===== src/rtl/nor_gate_array_filt_pkg.sv =====
// Shared constants for the NOR/OR gate array with per-channel glitch filtering.
package nor_gate_array_pkg;

  localparam int   DEF_CHANNELS = 4;
  localparam int   DEF_FILT_W   = 4;

  localparam logic MODE_NOR = 1'b0;
  localparam logic MODE_OR  = 1'b1;

endpackage


===== src/rtl/nor_gate_array_filt_chan_filter.sv =====
// One channel: input synchronisers, NOR/OR gate, mismatch counter filter,
// registered output and sticky change flag.
module nor_chan_filter
  import nor_gate_array_pkg::*;
#(
  parameter int FILT_W = DEF_FILT_W
) (
  input  logic              clk,
  input  logic              rst_n,
  input  logic              a,
  input  logic              b,
  input  logic              mode,
  input  logic [FILT_W-1:0] filt_len,
  input  logic              chg_ack,
  output logic              out,
  output logic              chg_flag,
  output logic              chg_flag_nxt
);

  logic              a_m_q, a_m_d, s_a_q, s_a_d;
  logic              b_m_q, b_m_d, s_b_q, s_b_d;
  logic [FILT_W-1:0] cnt_q, cnt_d;
  logic              out_q, out_d;
  logic              chg_flag_q, chg_flag_d;
  logic              raw;
  logic              toggle;

  always_comb begin
    a_m_d  = a;
    s_a_d  = a_m_q;
    b_m_d  = b;
    s_b_d  = b_m_q;
    raw    = (mode == MODE_OR) ? (s_a_q | s_b_q) : ~(s_a_q | s_b_q);
    cnt_d  = cnt_q;
    out_d  = out_q;
    toggle = 1'b0;

    // cnt is bounded by filt_len, so it can never wrap.
    if (raw == out_q) begin
      cnt_d = '0;
    end else if (cnt_q < filt_len) begin
      cnt_d = cnt_q + FILT_W'(1);
    end else begin
      out_d  = raw;
      cnt_d  = '0;
      toggle = 1'b1;
    end

    // A toggle on the ack edge wins over the clear.
    chg_flag_d = toggle | (chg_flag_q & ~chg_ack);
  end

  always_ff @(posedge clk or negedge rst_n) begin
    if (!rst_n) begin
      a_m_q      <= 1'b0;
      s_a_q      <= 1'b0;
      b_m_q      <= 1'b0;
      s_b_q      <= 1'b0;
      cnt_q      <= '0;
      out_q      <= 1'b1;
      chg_flag_q <= 1'b0;
    end else begin
      a_m_q      <= a_m_d;
      s_a_q      <= s_a_d;
      b_m_q      <= b_m_d;
      s_b_q      <= s_b_d;
      cnt_q      <= cnt_d;
      out_q      <= out_d;
      chg_flag_q <= chg_flag_d;
    end
  end

  assign out          = out_q;
  assign chg_flag     = chg_flag_q;
  assign chg_flag_nxt = chg_flag_d;

endmodule


===== src/rtl/nor_gate_array_filt.sv =====
// Array of independently filtered NOR/OR gates with a combined change interrupt.
module nor_gate_array_filt
  import nor_gate_array_pkg::*;
#(
  parameter int CHANNELS = DEF_CHANNELS,
  parameter int FILT_W   = DEF_FILT_W
) (
  input  logic                clk,
  input  logic                rst_n,
  input  logic [CHANNELS-1:0] a,
  input  logic [CHANNELS-1:0] b,
  input  logic                mode,
  input  logic [FILT_W-1:0]   filt_len,
  input  logic [CHANNELS-1:0] chg_ack,
  output logic [CHANNELS-1:0] out,
  output logic [CHANNELS-1:0] chg_flag,
  output logic                irq
);

  logic [CHANNELS-1:0] chg_flag_nxt;
  logic                irq_q, irq_d;

  for (genvar i = 0; i < CHANNELS; i++) begin : g_chan
    nor_chan_filter #(
      .FILT_W(FILT_W)
    ) u_chan (
      .clk          (clk),
      .rst_n        (rst_n),
      .a            (a[i]),
      .b            (b[i]),
      .mode         (mode),
      .filt_len     (filt_len),
      .chg_ack      (chg_ack[i]),
      .out          (out[i]),
      .chg_flag     (chg_flag[i]),
      .chg_flag_nxt (chg_flag_nxt[i])
    );
  end

  // Built from next-state flags so irq moves on the same edge as chg_flag.
  always_comb irq_d = |chg_flag_nxt;

  always_ff @(posedge clk or negedge rst_n) begin
    if (!rst_n) irq_q <= 1'b0;
    else        irq_q <= irq_d;
  end

  assign irq = irq_q;

endmodule


===== config.mk =====
export PLATFORM = asap7
export DESIGN_NAME = nor_gate_array_filt
export DESIGN_NICKNAME = d
export VERILOG_FILES = /design/src/rtl/nor_gate_array_filt_pkg.sv /design/src/rtl/nor_gate_array_filt_chan_filter.sv /design/src/rtl/nor_gate_array_filt.sv
export SDC_FILE = /design/constraint.sdc
export NUM_CORES = 1
export LEC_CHECK = 0
export ABC_CLOCK_PERIOD_IN_PS = 305
export BUFFER_PORTS_ARGS = -buffer_cell BUFx2_ASAP7_75t_R
export CAP_MARGIN = 5
export CORE_MARGIN = 1
export CORE_UTILIZATION = 58
export CORNER = TC
export DETAILED_ROUTE_END_ITERATION = 16
export GPL_ROUTABILITY_DRIVEN = 0
export PLACE_DENSITY = 0.83
export SYNTH_ARGS = -nofsm -noshare
export SYNTH_HDL_FRONTEND = slang
export SYNTH_SLANG_ARGS = --single-unit

===== constraint.sdc =====
# times in ps, capacitances in fF
create_clock -name clk -period 305 [get_ports clk]
set_clock_uncertainty 20 [all_clocks]
set_input_delay 61 -clock clk [delete_from_list [all_inputs] [get_ports clk]]
set_output_delay 61 -clock clk [all_outputs]
set_load 5 [all_outputs]

After elaboration in Yosys (flattened, before gate mapping):

Cells that the tools add are included.

* input bits: 19
* bits in latches: 0
* word-level logic and storage cells: 94
* memories kept: 0
* RAM bits: 0
* register bits: 41
* bits in read-only memories: 0
* output and inout bits: 9

* reduce and logical (&&, ||, !) cells: 5
* multipliers: 0
* shift operators: 0
* eq/ne operators: 4
* magnitude comparators: 4
* $add $sub $neg: 4
* multiplexer cells: 20
* bitwise logic cells: 28
* divide/modulo/power cells: 0

Operators by type and width (number)
* two-way mux 4 bit: 8
* adder 4 x 1 -> 4 bit, second input constant: 4
* < comparator 4 bit: 4
* NOT 1 bit: 16
* two-way mux 1 bit: 12
* bitwise OR 1 bit: 8
* AND reduction 2 bit: 4
* bitwise AND 1 bit: 4
* equality test 1 bit: 4
* OR reduction 4 bit: 1

Depth between registers and ports, before layout:

Gate-level depths: netlist of the first run.

* word-level depth: 7
* mapped depth: 6
* gate-level depth less buffers: 5

Cells and area by module:

A second synthesis of the first run with hierarchy kept.

* cells, all modules: 164
* area total of the unflattened synthesis: 28.621 um^2

By module, submodules not included
* nor_chan_filter: sequential area each 3.791 um^2, area each 7.013 um^2, instances 4, cells each 40
* nor_gate_array_filt: sequential area each 0.379 um^2, area each 0.569 um^2, instances 1, cells each 4

Least setup slack after synthesis of the first run:

Ideal clock, no wire load.

* path type: register -> register
* start: register g_chan[0].u_chan.s_b_q
* end: register irq_q, in the netlist irq
* stages on the path, launching flop included: 6
* library setup time: 8.4 ps
* period minus slack after synthesis: 240.5 ps
* path slack: 64.5 ps
* buffers on the path: 0
* data arrival time: 212.1 ps
* data required time: 276.6 ps
* path through: DFFASRHQNx1 -> NAND2x1 -> XNOR2x1 -> XNOR2x2 -> AO22x2 -> OR4x2

* cells in the longest elaborated chain, start to end: 7

Ends and longest elaborated chain
* start: declaration: line nor_gate_array_filt_chan_filter.sv:21 `logic b_m_q, b_m_d, s_b_q, s_b_d;`
* start signal: assignment: line nor_gate_array_filt_chan_filter.sv:58 `s_b_q <= 1'b0;`
* start signal: assignment: line nor_gate_array_filt_chan_filter.sv:66 `s_b_q <= s_b_d;`
* bitwise OR 1 bit *: line nor_gate_array_filt_chan_filter.sv:33 `raw = (mode == MODE_OR) ? (s_a_q | s_b_q) : ~(s_a_q | s_b_q);`
* NOT 1 bit: line nor_gate_array_filt_chan_filter.sv:33
* two-way mux 1 bit *: line nor_gate_array_filt_chan_filter.sv:33
* equality test 1 bit *: line nor_gate_array_filt_chan_filter.sv:39 `if (raw == out_q) begin`
* two-way mux 1 bit *: line nor_gate_array_filt_chan_filter.sv:39
* bitwise OR 1 bit *: line nor_gate_array_filt_chan_filter.sv:50 `chg_flag_d = toggle | (chg_flag_q & ~chg_ack);`
* named net g_chan[0].u_chan.chg_flag_nxt: line nor_gate_array_filt_chan_filter.sv:17 `output logic chg_flag_nxt`
* OR reduction 4 bit *: line nor_gate_array_filt.sv:41 `always_comb irq_d = |chg_flag_nxt;`
* named net irq_d: line nor_gate_array_filt.sv:21 `logic irq_q, irq_d;`
* end signal: assignment: line nor_gate_array_filt.sv:45 `else irq_q <= irq_d;`
* end: declaration: line nor_gate_array_filt.sv:21

Mark *: on every way through the listed nets, which the timed path passes. The rest lies on a longest branch.
A chain may end at the register's enable or synchronous reset.

Worst setup path after layout of the first run:

* start: register g_chan[3].u_chan.out_q
* end: output port out[3]

RTL lines
* start: declaration: line nor_gate_array_filt_chan_filter.sv:23 `logic out_q, out_d;`
* start signal: assignment: line nor_gate_array_filt_chan_filter.sv:68 `out_q <= out_d;`
* end: declaration: line nor_gate_array_filt.sv:15 `output logic [CHANNELS-1:0] out,`

No word-level cell between the ends.

==> impl_metrics.py, run 1 <==
metrics = {
    "global_route": {
        "grtUsagem4_pct": 3.65,
        "grt_pass1_vias": 1627,
        "grtUsagem3_pct": 14.5,
        "use_m2_pct": 12.5,
        "grt_pass1_wl_microns": 672,
        "grt_overflow": 0,
        "grt-busiest-layer": "M3",
        "grt_max_degree": 31,
        "grt_usage_pct": 6.82,
    },
    "worst_setup_path": {
        "crit_chain": "INVx1 > BUFx2",
        "cp-end-kind": "output pin",
        "crit_path_max_fanout": 2,
        "required_ps": 224,
        "path_buf_inv": 2,
        "start_kind": "flop",
        "cpPeakStageDelay_ps": 70,
        "path_class": "flop to output pin",
        "crit_path_top_delay_cell": "DFFASRHQNx1",
        "crit_family": "flip-flops",
        "worst_ep_arrival_time_ps": 178,
    },
    "pwr": {
        "power.switching_uw": 183,
        "pwr-share-clk_pct": 16.6,
        "p_sw_share_pct": 37.3,
        "seqPwrFrac_pct": 41.8,
        "internal_power_uw": 307,
        "cellLeakagePower_uw": 0.0221,
        "irDropWorstVdd_mv": 2.76,
        "power_uw": 490,
        "combinationalPowerShare_pct": 41.6,
        "power.density_mw_per_mm2": 14100,
    },
    "die": {
        "dieArea_sq_um": 81.6,
        "row_count": 25,
        "ios": 28,
        "fp.dieW_microns": 9.04,
        "initial_core_util_pct": 61.1,
        "die_height_microns": 9.04,
        "core-area_sq_um": 47.0,
    },
    "placed_design": {
        "portBuffers": 27,
        "dp_slack_ps": 43.3,
        "dp_hpwl_microns": 303,
    },
    "synth": {
        "yosys_warnings": 1,
        "synth-seq-cells": 41,
        "netlist_instances": 168,
        "ys_seq_area_share_pct": 54.1,
        "synthArstFlopShare_pct": 100,
        "yosys-top-cells-count": "DFFASRHQNx1, INVx1, XOR2x2",
        "yosysMostFrequentCell": "DFFASRHQNx1",
        "syn_area_per_cell_sq_um": 0.171,
        "netlist.area_leader.share_pct": 54.1,
        "synth.area.top_cells": "DFFASRHQNx1, XOR2x2, MAJx2, INVx1, OAI21x1",
        "synthesis.area_sq_um": 28.7,
        "yosysTopAreaCell": "DFFASRHQNx1",
        "synth_ff_type": "DFFASRHQNx1",
        "synth_cell_types": 24,
    },
    "route": {
        "avgRoutedWirePerCell_microns": 1.33,
        "first_pass_iters": 3,
        "antenna_left": 0,
        "vias_per_cell": 5.40,
        "routed_wl_microns": 400,
        "route.detailed.drc": 0,
        "via_count": 1619,
        "dr.first_iter.drc_count": 16,
    },
    "clock_network": {
        "cts_buffers": 5,
        "cts_root_buffer": "BUFx2",
        "cts_tree": "built",
        "cts_max_level": 2,
        "cts_max_path_buffers": 2,
        "clkTransAtPathRegs_ps": 36,
        "cts.sinks": 41,
        "cts_setup_buffers": 0,
        "clk_latency_ps": 54,
    },
    "timing": {
        "min_period_ps": 259,
        "fmax_mhz": 3860,
        "drv_slew": 0,
        "setup_tns_ps": 0,
        "setup_violations": 0,
        "rsz0062_at_grt": "false",
        "final_hold_viol_count": 0,
        "fin_ws_ps": 45.6,
        "tightest_slew_ps": 139,
        "slew_headroom_pct": 56.5,
        "finalCritPeriodShare_pct": 85.0,
    },
    "final_layout": {
        "nNetsFinal": 269,
        "layout.area.seq_sq_um": 15.5,
        "drive_gt1_share_pct": 42.4,
        "fillerInstances": 243,
        "n_antenna_cell": 0,
        "area_growth_pct": 21.4,
        "multi_input_area_sq_um": 11.2,
    },
    "outcome": {
        "outcome": "complete, no violations",
    },
    "job": {
        "cap_viol_max_count": 0,
    },
    "min_path": {
        "holdCritPathClass": "primary input to asynchronous set/reset pin",
    },
}
## final cells by class
class                      instances  area share (%)
clock buffer                       6            1.63
clock inverter                     1           0.209
inverter                          22            2.76
multi-input combinational         94            32.0
sequential                        41            44.6
tap                               50            4.18
tie                               41            5.14
timing repair buffer              45            9.45
## power groups by stage
stage | Sequential [uW] | Clock, uW | Combinational [uW]
4_1_cts | 205 | 82.3 | 204
6_report | 205 | 81.4 | 204
3_5_place_dp | 210 | 0 | 200
5_1_grt | 207 | 87.1 | 212
2_1_floorplan | 206 | 0 | 180
3_3_place_gp | 209 | 0 | 198
## layer usage
metal  vias up  wire, microns
M2         882            131
M1         639              -
M5           0             15
M6           0              0
M3          82            207
M7           -              0
M4          16             45
## path summary, 6_finish.rpt
check	cells past startpoint	end	slack [ps]	startpoint
max	2	out[3]	46	g_chan[3].u_chan.out
min	1	g_chan[3].u_chan.cnt_q[1]	0.9	rst_n
max reg2reg	5	irq	52	g_chan[0].u_chan.s_b_q
min reg2reg	1	g_chan[1].u_chan.s_b_q	25	g_chan[1].u_chan.b_m_q
max in group asynchronous	2	g_chan[3].u_chan.cnt_q[3]	169	rst_n
min in group clk	3	g_chan[1].u_chan.chg_flag	8	chg_ack[1]
## kinds of logic after synthesis
| family | count (synthesis) | share of synthesized area (%) |
|---|---|---|
| other | 1 | 0.152 |
| AOI/OAI and AO/OA | 20 | 8.13 |
| DFF | 41 | 54.1 |
| and+or+nand+nor | 42 | 13.5 |
| buffers and inverters | 32 | 6.81 |
| adders and majority gates | 8 | 3.66 |
| xor gates and xnor gates | 24 | 13.7 |
## stage by stage
| step | std cells | util [%] | hold slack, ps | cell area [sq um] |
|---|---|---|---|---|
| 2_1_floorplan | 208 | - | 14.3 | 30.5 |
| 3_3_place_gp | 276 | 70.1 | 26.9 | 33.0 |
| 3_5_place_dp | 276 | 70.1 | 27.7 | 33.0 |
| 4_1_cts | 300 | 74.1 | 5.05 | 34.9 |
| 5_1_grt | 300 | 74.1 | 1.52 | 34.9 |
| 6_report | 300 | 74.1 | 0.874 | 34.9 |
## timing repair
| action | 4_1_cts | 5_1_grt |
|---|---|---|
| resized for setup | 0 | 0 |
| hold buffers | 17 | 0 |
| hold endpoints to repair | 9 | 0 |
## state kept, by name, indices dropped and copies added, names as in the netlist
register / count
g_chan.u_chan.s_a_q: 4
g_chan.u_chan.s_b_q: 4
g_chan.u_chan.a_m_q: 4
g_chan.u_chan.cnt_q: 16
irq: 1
g_chan.u_chan.b_m_q: 4
g_chan.u_chan.out: 4
g_chan.u_chan.chg_flag: 4
## placed cells by master, fill, tap and decap left out
master       Yosys  routed
AO22x2           3       3
MAJx2            8       8
AND2x2           9       9
OR4x2            1       1
BUFx3            0       1
INVx3            0       1
BUFx2            8      49
XNOR2x1          5       5
OAI21x1          8       8
XNOR2x2          3       3
TIEHIx1          1      41
NOR2x1           1       1
OAI22x1          1       1
AND4x1           3       3
OR2x2            4       4
DFFASRHQNx1     41      41
OR3x1            4       4
NAND2x1          8       8
BUFx10           0       1
INVx1           22      22
XOR2x2          16      16
AND2x4           1       1
NAND2x2          1       1
OA21x2           8       8
AND3x1          10      10
No activity file was read; power rests on OpenSTA's default activity.
==> inputs of run 2 (changes only) <==
--- a/config.mk
+++ b/config.mk
@@ -8,11 +8,12 @@
 export ABC_CLOCK_PERIOD_IN_PS = 305
 export BUFFER_PORTS_ARGS = -buffer_cell BUFx2_ASAP7_75t_R
 export CAP_MARGIN = 5
+export CELL_PAD_IN_SITES_DETAIL_PLACEMENT = 0
+export CELL_PAD_IN_SITES_GLOBAL_PLACEMENT = 1
 export CORE_MARGIN = 1
-export CORE_UTILIZATION = 58
+export CORE_UTILIZATION = 48
 export CORNER = TC
 export DETAILED_ROUTE_END_ITERATION = 16
-export GPL_ROUTABILITY_DRIVEN = 0
 export PLACE_DENSITY = 0.83
 export SYNTH_ARGS = -nofsm -noshare
 export SYNTH_HDL_FRONTEND = slang
==> run 2 against run 1 <==
Against the previous run:
- power up 0.71%
- via count down 1.1%
- critical endpoint unchanged
- flip-flop and latch count unchanged
- global-route usage down 1.3 points
==> impl_metrics.py, run 2 (synthesis results as in run 1) <==
metrics = {
    "outcome": {
        "outcome": "complete, no violations",
    },
    "final_layout": {
        "largest_register_ffs": 16,
        "n_antenna_cell": 0,
        "utilization_pct": 60.8,
        "mostFrequentLayoutCells": "BUFx2, DFFASRHQNx1, TIEHIx1",
        "layout.area.seq_sq_um": 15.5,
        "final_common_cell": "BUFx2",
        "multi_input_area_sq_um": 11.2,
        "stdcell_area_sq_um": 35.2,
        "drive_gt1_share_pct": 42.9,
        "instances_no_fill": 308,
        "fillerInstances": 328,
        "top_register": "g_chan.u_chan.cnt_q",
        "nNetsFinal": 270,
        "area_growth_pct": 22.8,
    },
    "worst_setup_path": {
        "path_class": "flop to output pin",
        "r2r_slack_ps": 51,
        "crit_path_max_fanout": 2,
        "cp-end-kind": "output pin",
        "path_buf_inv": 2,
        "crit_path_top_delay_cell": "DFFASRHQNx1",
        "cpPeakStageDelay_ps": 70,
        "required_ps": 224,
        "start_kind": "flop",
        "crit_family": "flip-flops",
        "worst_ep_arrival_time_ps": 180,
        "crit_chain": "INVx1 > BUFx2",
    },
    "placed_design": {
        "numPlacedInstances": 282,
        "gp_congestion": 0.554,
        "portBuffers": 27,
        "placed_area_sq_um": 33.2,
        "dp_hpwl_microns": 297,
    },
    "timing": {
        "finalCritPeriodShare_pct": 85.4,
        "slew_headroom_pct": 57.4,
        "tightest_slew_ps": 136,
        "rsz0062_at_grt": "false",
        "setup_violations": 0,
        "drv_slew": 0,
        "final_hold_viol_count": 0,
        "min_period_ps": 261,
        "fmax_mhz": 3840,
        "setup_tns_ps": 0,
    },
    "route": {
        "routed-wl-m3_microns": 197,
        "routed.top_layer": "M5",
        "avgRoutedWirePerCell_microns": 1.29,
        "wirelength_m2_microns": 162,
        "dr.first_iter.drc_count": 14,
        "first_pass_iters": 2,
        "route.detailed.drc": 0,
        "routed_wl_microns": 396,
        "vias_per_cell": 5.20,
        "via_count": 1602,
        "m4WireLength_microns": 25,
        "antenna_left": 0,
    },
    "die": {
        "fp.dieW_microns": 9.73,
        "initial_core_util_pct": 49.5,
        "row_count": 28,
        "die_height_microns": 9.73,
        "core-area_sq_um": 58.0,
        "dieArea_sq_um": 94.7,
        "ios": 28,
    },
    "clock_network": {
        "clkTransAtPathRegs_ps": 39,
        "cts_max_level": 2,
        "cts_buffers": 5,
        "cts.sinks": 41,
        "clk_latency_ps": 54,
        "cts_root_buffer": "BUFx2",
        "cts_tree": "built",
        "cts_max_path_buffers": 2,
        "cts_setup_buffers": 0,
    },
    "job": {
        "cap_viol_max_count": 0,
    },
    "pwr": {
        "irDropWorstVdd_mv": 2.84,
        "power.density_mw_per_mm2": 14000,
        "cellLeakagePower_uw": 0.0223,
    },
    "global_route": {
        "grt_pass1_vias": 1490,
        "grt_overflow": 0,
        "grt_pass1_wl_microns": 671,
        "grt_usage_pct": 5.55,
        "grt_max_degree": 30,
    },
    "min_path": {
        "holdCritPathClass": "primary input to flop",
    },
}
## run 2: path summary, 6_finish.rpt
check,from,end,cells after the start
max,g_chan[3].u_chan.out,out[3],2
min,chg_ack[1],g_chan[1].u_chan.chg_flag,3
max reg2reg,g_chan[0].u_chan.s_b_q,irq,5
min reg2reg,g_chan[1].u_chan.a_m_q,g_chan[1].u_chan.s_a_q,1
max in group asynchronous,rst_n,g_chan[2].u_chan.cnt_q[1],3
min in group asynchronous,rst_n,g_chan[3].u_chan.cnt_q[2],2
## run 2: per-layer routing
metal	GRT usage (%)	vias up
M1	-	643
M6	0	0
M3	11.0	46
M2	11.6	899
M5	1.76	0
M7	0	-
M4	2.78	14
## run 2: report_power, final
group | switching (uW) | internal, uW
logic | 99.5 | 104
clock network | 52.2 | 33.2
registers | 33.3 | 172
total | 185 | 309
## run 2: tightest hold or removal path, delay by kind of cell
kind                   cells  cell delay, ps
buffers and inverters      2              30
AO/OA/AOI/OAI              1               9
## run 2: area by class of cell
type	count	share of cell area [%]
clock buffers	6	1.61
clock inverters	2	0.414
inverters	22	2.73
multi-input cells	94	31.7
flip-flops and latches	41	44.1
well taps	56	4.63
tie cells	41	5.09
repair buffers	46	9.72
## run 2: stage by stage
stage	power (uW)	hold slack, ps	setup WS (ps)
after floorplan	386	14.3	64.5
after global placement	409	26.8	44.6
after detailed placement	410	27.2	42.6
after CTS	497	1.95	41.7
after global routing	513	0.537	34.4
final	494	4.09	44.5
## run 2: repair_timing
action | in CTS | in global routing
endpoints found under the hold margin | 9 | 4
resized for setup | 0 | 0
hold buffers | 17 | 1
==> inputs of run 3 (changes only) <==
--- a/config.mk
+++ b/config.mk
@@ -14,7 +14,9 @@
 export CORE_UTILIZATION = 48
 export CORNER = TC
 export DETAILED_ROUTE_END_ITERATION = 16
+export GPL_TIMING_DRIVEN = 0
 export PLACE_DENSITY = 0.83
+export SETUP_SLACK_MARGIN = 10.0
 export SYNTH_ARGS = -nofsm -noshare
 export SYNTH_HDL_FRONTEND = slang
 export SYNTH_SLANG_ARGS = --single-unit
==> run 3 against run 2 <==
Against the previous run:
- final cell count is 1.9% higher
- first-iteration DRC count increased to 2.9 times the previous value
- die area unchanged
- sequential share of layout area down 0.93 points
- critical path depth is 1 higher
- sequential power about the same
- maximum frequency down 4.3%
- non-clock buffer count up 6
- cell area grew 2.2%
- worst setup slack worse by 12 ps
- hold slack improved by 3.7 ps
- clock power is 13% higher
==> impl_metrics.py, run 3 (synthesis results as in run 1) <==
metrics = {
    "worst_setup_path": {
        "crit_path_max_fanout": 2,
        "path_class": "flop to output pin",
        "cpPeakStageDelay_ps": 69,
        "crit_chain": "INVx1 > BUFx2 > BUFx2",
        "required_ps": 224,
        "r2r-start": "g_chan[0].u_chan.s_b_q",
        "cp-end-kind": "output pin",
        "path_buf_inv": 3,
        "start_kind": "flop",
        "cpMostUsedCell": "BUFx2",
        "crit_path_top_delay_cell": "DFFASRHQNx1",
        "cp-startpoint": "g_chan[3].u_chan.out",
        "crit_family": "buffers and inverters",
        "worst_ep_arrival_time_ps": 191,
    },
    "timing": {
        "final_hold_viol_count": 0,
        "min_period_ps": 272,
        "slew_headroom_pct": 41.5,
        "finalCritPeriodShare_pct": 89.3,
        "fmax_mhz": 3670,
        "setup_violations": 0,
        "rsz0062_at_grt": "false",
        "setup_tns_ps": 0,
        "tightest_slew_ps": 187,
        "drv_slew": 0,
    },
    "pwr": {
        "internal_power_uw": 333,
        "power.switching_uw": 185,
        "combinationalPowerShare_pct": 41.9,
        "cellLeakagePower_uw": 0.0235,
        "seqPwrFrac_pct": 39.5,
        "irDropWorstVdd_mv": 2.49,
        "p_sw_share_pct": 35.6,
        "pwr-share-clk_pct": 18.6,
        "power.density_mw_per_mm2": 14400,
    },
    "final_layout": {
        "final_common_cell": "BUFx2",
        "area_growth_pct": 25.4,
        "largest_register_ffs": 16,
        "top_register": "g_chan.u_chan.cnt_q",
        "nNetsFinal": 276,
        "stdcell_area_sq_um": 36.0,
        "mostFrequentLayoutCells": "BUFx2, DFFASRHQNx1, TIEHIx1",
        "drive_gt1_share_pct": 44.2,
        "n_antenna_cell": 0,
    },
    "clock_network": {
        "cts_setup_buffers": 0,
        "cts_resized": 0,
        "cts_max_path_buffers": 2,
        "cts_buffers": 5,
        "cts.sinks": 41,
        "clk_latency_ps": 53,
        "cts_tree": "built",
        "cts_root_buffer": "BUFx2",
        "clkTransAtPathRegs_ps": 36,
        "cts_max_level": 2,
    },
    "route": {
        "avgRoutedWirePerCell_microns": 1.25,
        "route.detailed.drc": 0,
        "routed_wl_microns": 393,
        "first_pass_iters": 3,
        "vias_per_cell": 5.16,
        "antenna_left": 0,
        "via_count": 1621,
        "dr.first_iter.drc_count": 40,
    },
    "global_route": {
        "grt_pass1_wl_microns": 681,
        "grt_overflow": 0,
        "grt_usage_pct": 5.51,
        "grt_max_degree": 42,
        "grt_pass1_vias": 1601,
    },
    "placed_design": {
        "portBuffers": 25,
        "gp_congestion": 0.552,
        "dp_hpwl_microns": 283,
        "placed_area_sq_um": 33.9,
    },
    "job": {
        "cap_viol_max_count": 0,
    },
    "die": {
        "dieArea_sq_um": 94.7,
        "fp.dieW_microns": 9.73,
        "core-area_sq_um": 58.0,
        "ios": 28,
        "row_count": 28,
        "die_height_microns": 9.73,
        "initial_core_util_pct": 49.5,
    },
    "min_path": {
        "holdCritPathClass": "primary input to flop",
        "hold_start": "chg_ack[2]",
    },
    "outcome": {
        "outcome": "complete, no violations",
    },
}
-- run 3: changes by cell type in the layout (fill, tap and decap cells not counted), sizes merged --
cell,previous run,this run
INV,24,22
BUF,52,60
-- run 3: layout make-up --
class	count	area, sq um
Clock buffer	8	0.846
Fill cell	332	22.0
Tie cell	41	1.79
Multi-Input combinational cell	94	11.2
Tap cell	56	1.63
Inverter	22	0.962
Buffer	10	0.991
Sequential cell	41	15.5
Timing Repair Buffer	42	3.06
-- run 3: power by group through the flow --
stage | registers, uW | clock network, uW | logic (uW)
3_5_place_dp | 210 | 0 | 214
3_3_place_gp | 209 | 0 | 212
6_report | 205 | 96.2 | 217
2_1_floorplan | 206 | 0 | 180
4_1_cts | 205 | 98.3 | 218
5_1_grt | 208 | 103 | 227
-- run 3: metrics by stage --
stage                     power, uW  util (%)  std cells  hold WS [ps]  worst slack [ps]
after CTS                       522      62.1        314          6.13              30.4
after detailed placement        424      58.5        289          27.0              39.9
after global placement          421      58.5        289          26.7              39.6
after floorplan                 386         -        208          14.3              64.5
final                           518      62.1        314          7.76              32.6
after global routing            538      62.1        314          3.01              22.1
-- run 3: final timing paths --
| path | slack (ps) | cells past startpoint | end |
|---|---|---|---|
| max reg2reg | 52 | 5 | irq |
| min | 8 | 3 | g_chan[2].u_chan.chg_flag |
| max | 33 | 3 | out[3] |
| min reg2reg | 24 | 1 | g_chan[3].u_chan.s_b_q |
| max in group asynchronous | 164 | 1 | g_chan[2].u_chan.out |
| min in group asynchronous | 15 | 1 | g_chan[3].u_chan.cnt_q[3] |
-- run 3: worst reg2reg max path, stage delays in order, from the launching register on --
cell	delay, ps
DFFASRHQNx1	64
NAND2x1	20
XNOR2x1	26
XNOR2x2	45
AO22x2	31
OR4x2	43
-- run 3: timing repair --
action / 4_1_cts / 5_1_grt
endpoints found under the setup margin: 0 / 0
hold buffers: 17 / 0
endpoints found under the hold margin: 9 / 0
-- run 3: per-layer routing --
layer / wire length, microns / vias to the layer above / GRT usage [%]
M1: - / 654 / -
M2: 154 / 890 / 11.3
M3: 200 / 62 / 11.3
M4: 27 / 15 / 2.32
M5: 11 / 0 / 1.98
M6: 0 / 0 / 0
M7: 0 / - / 0
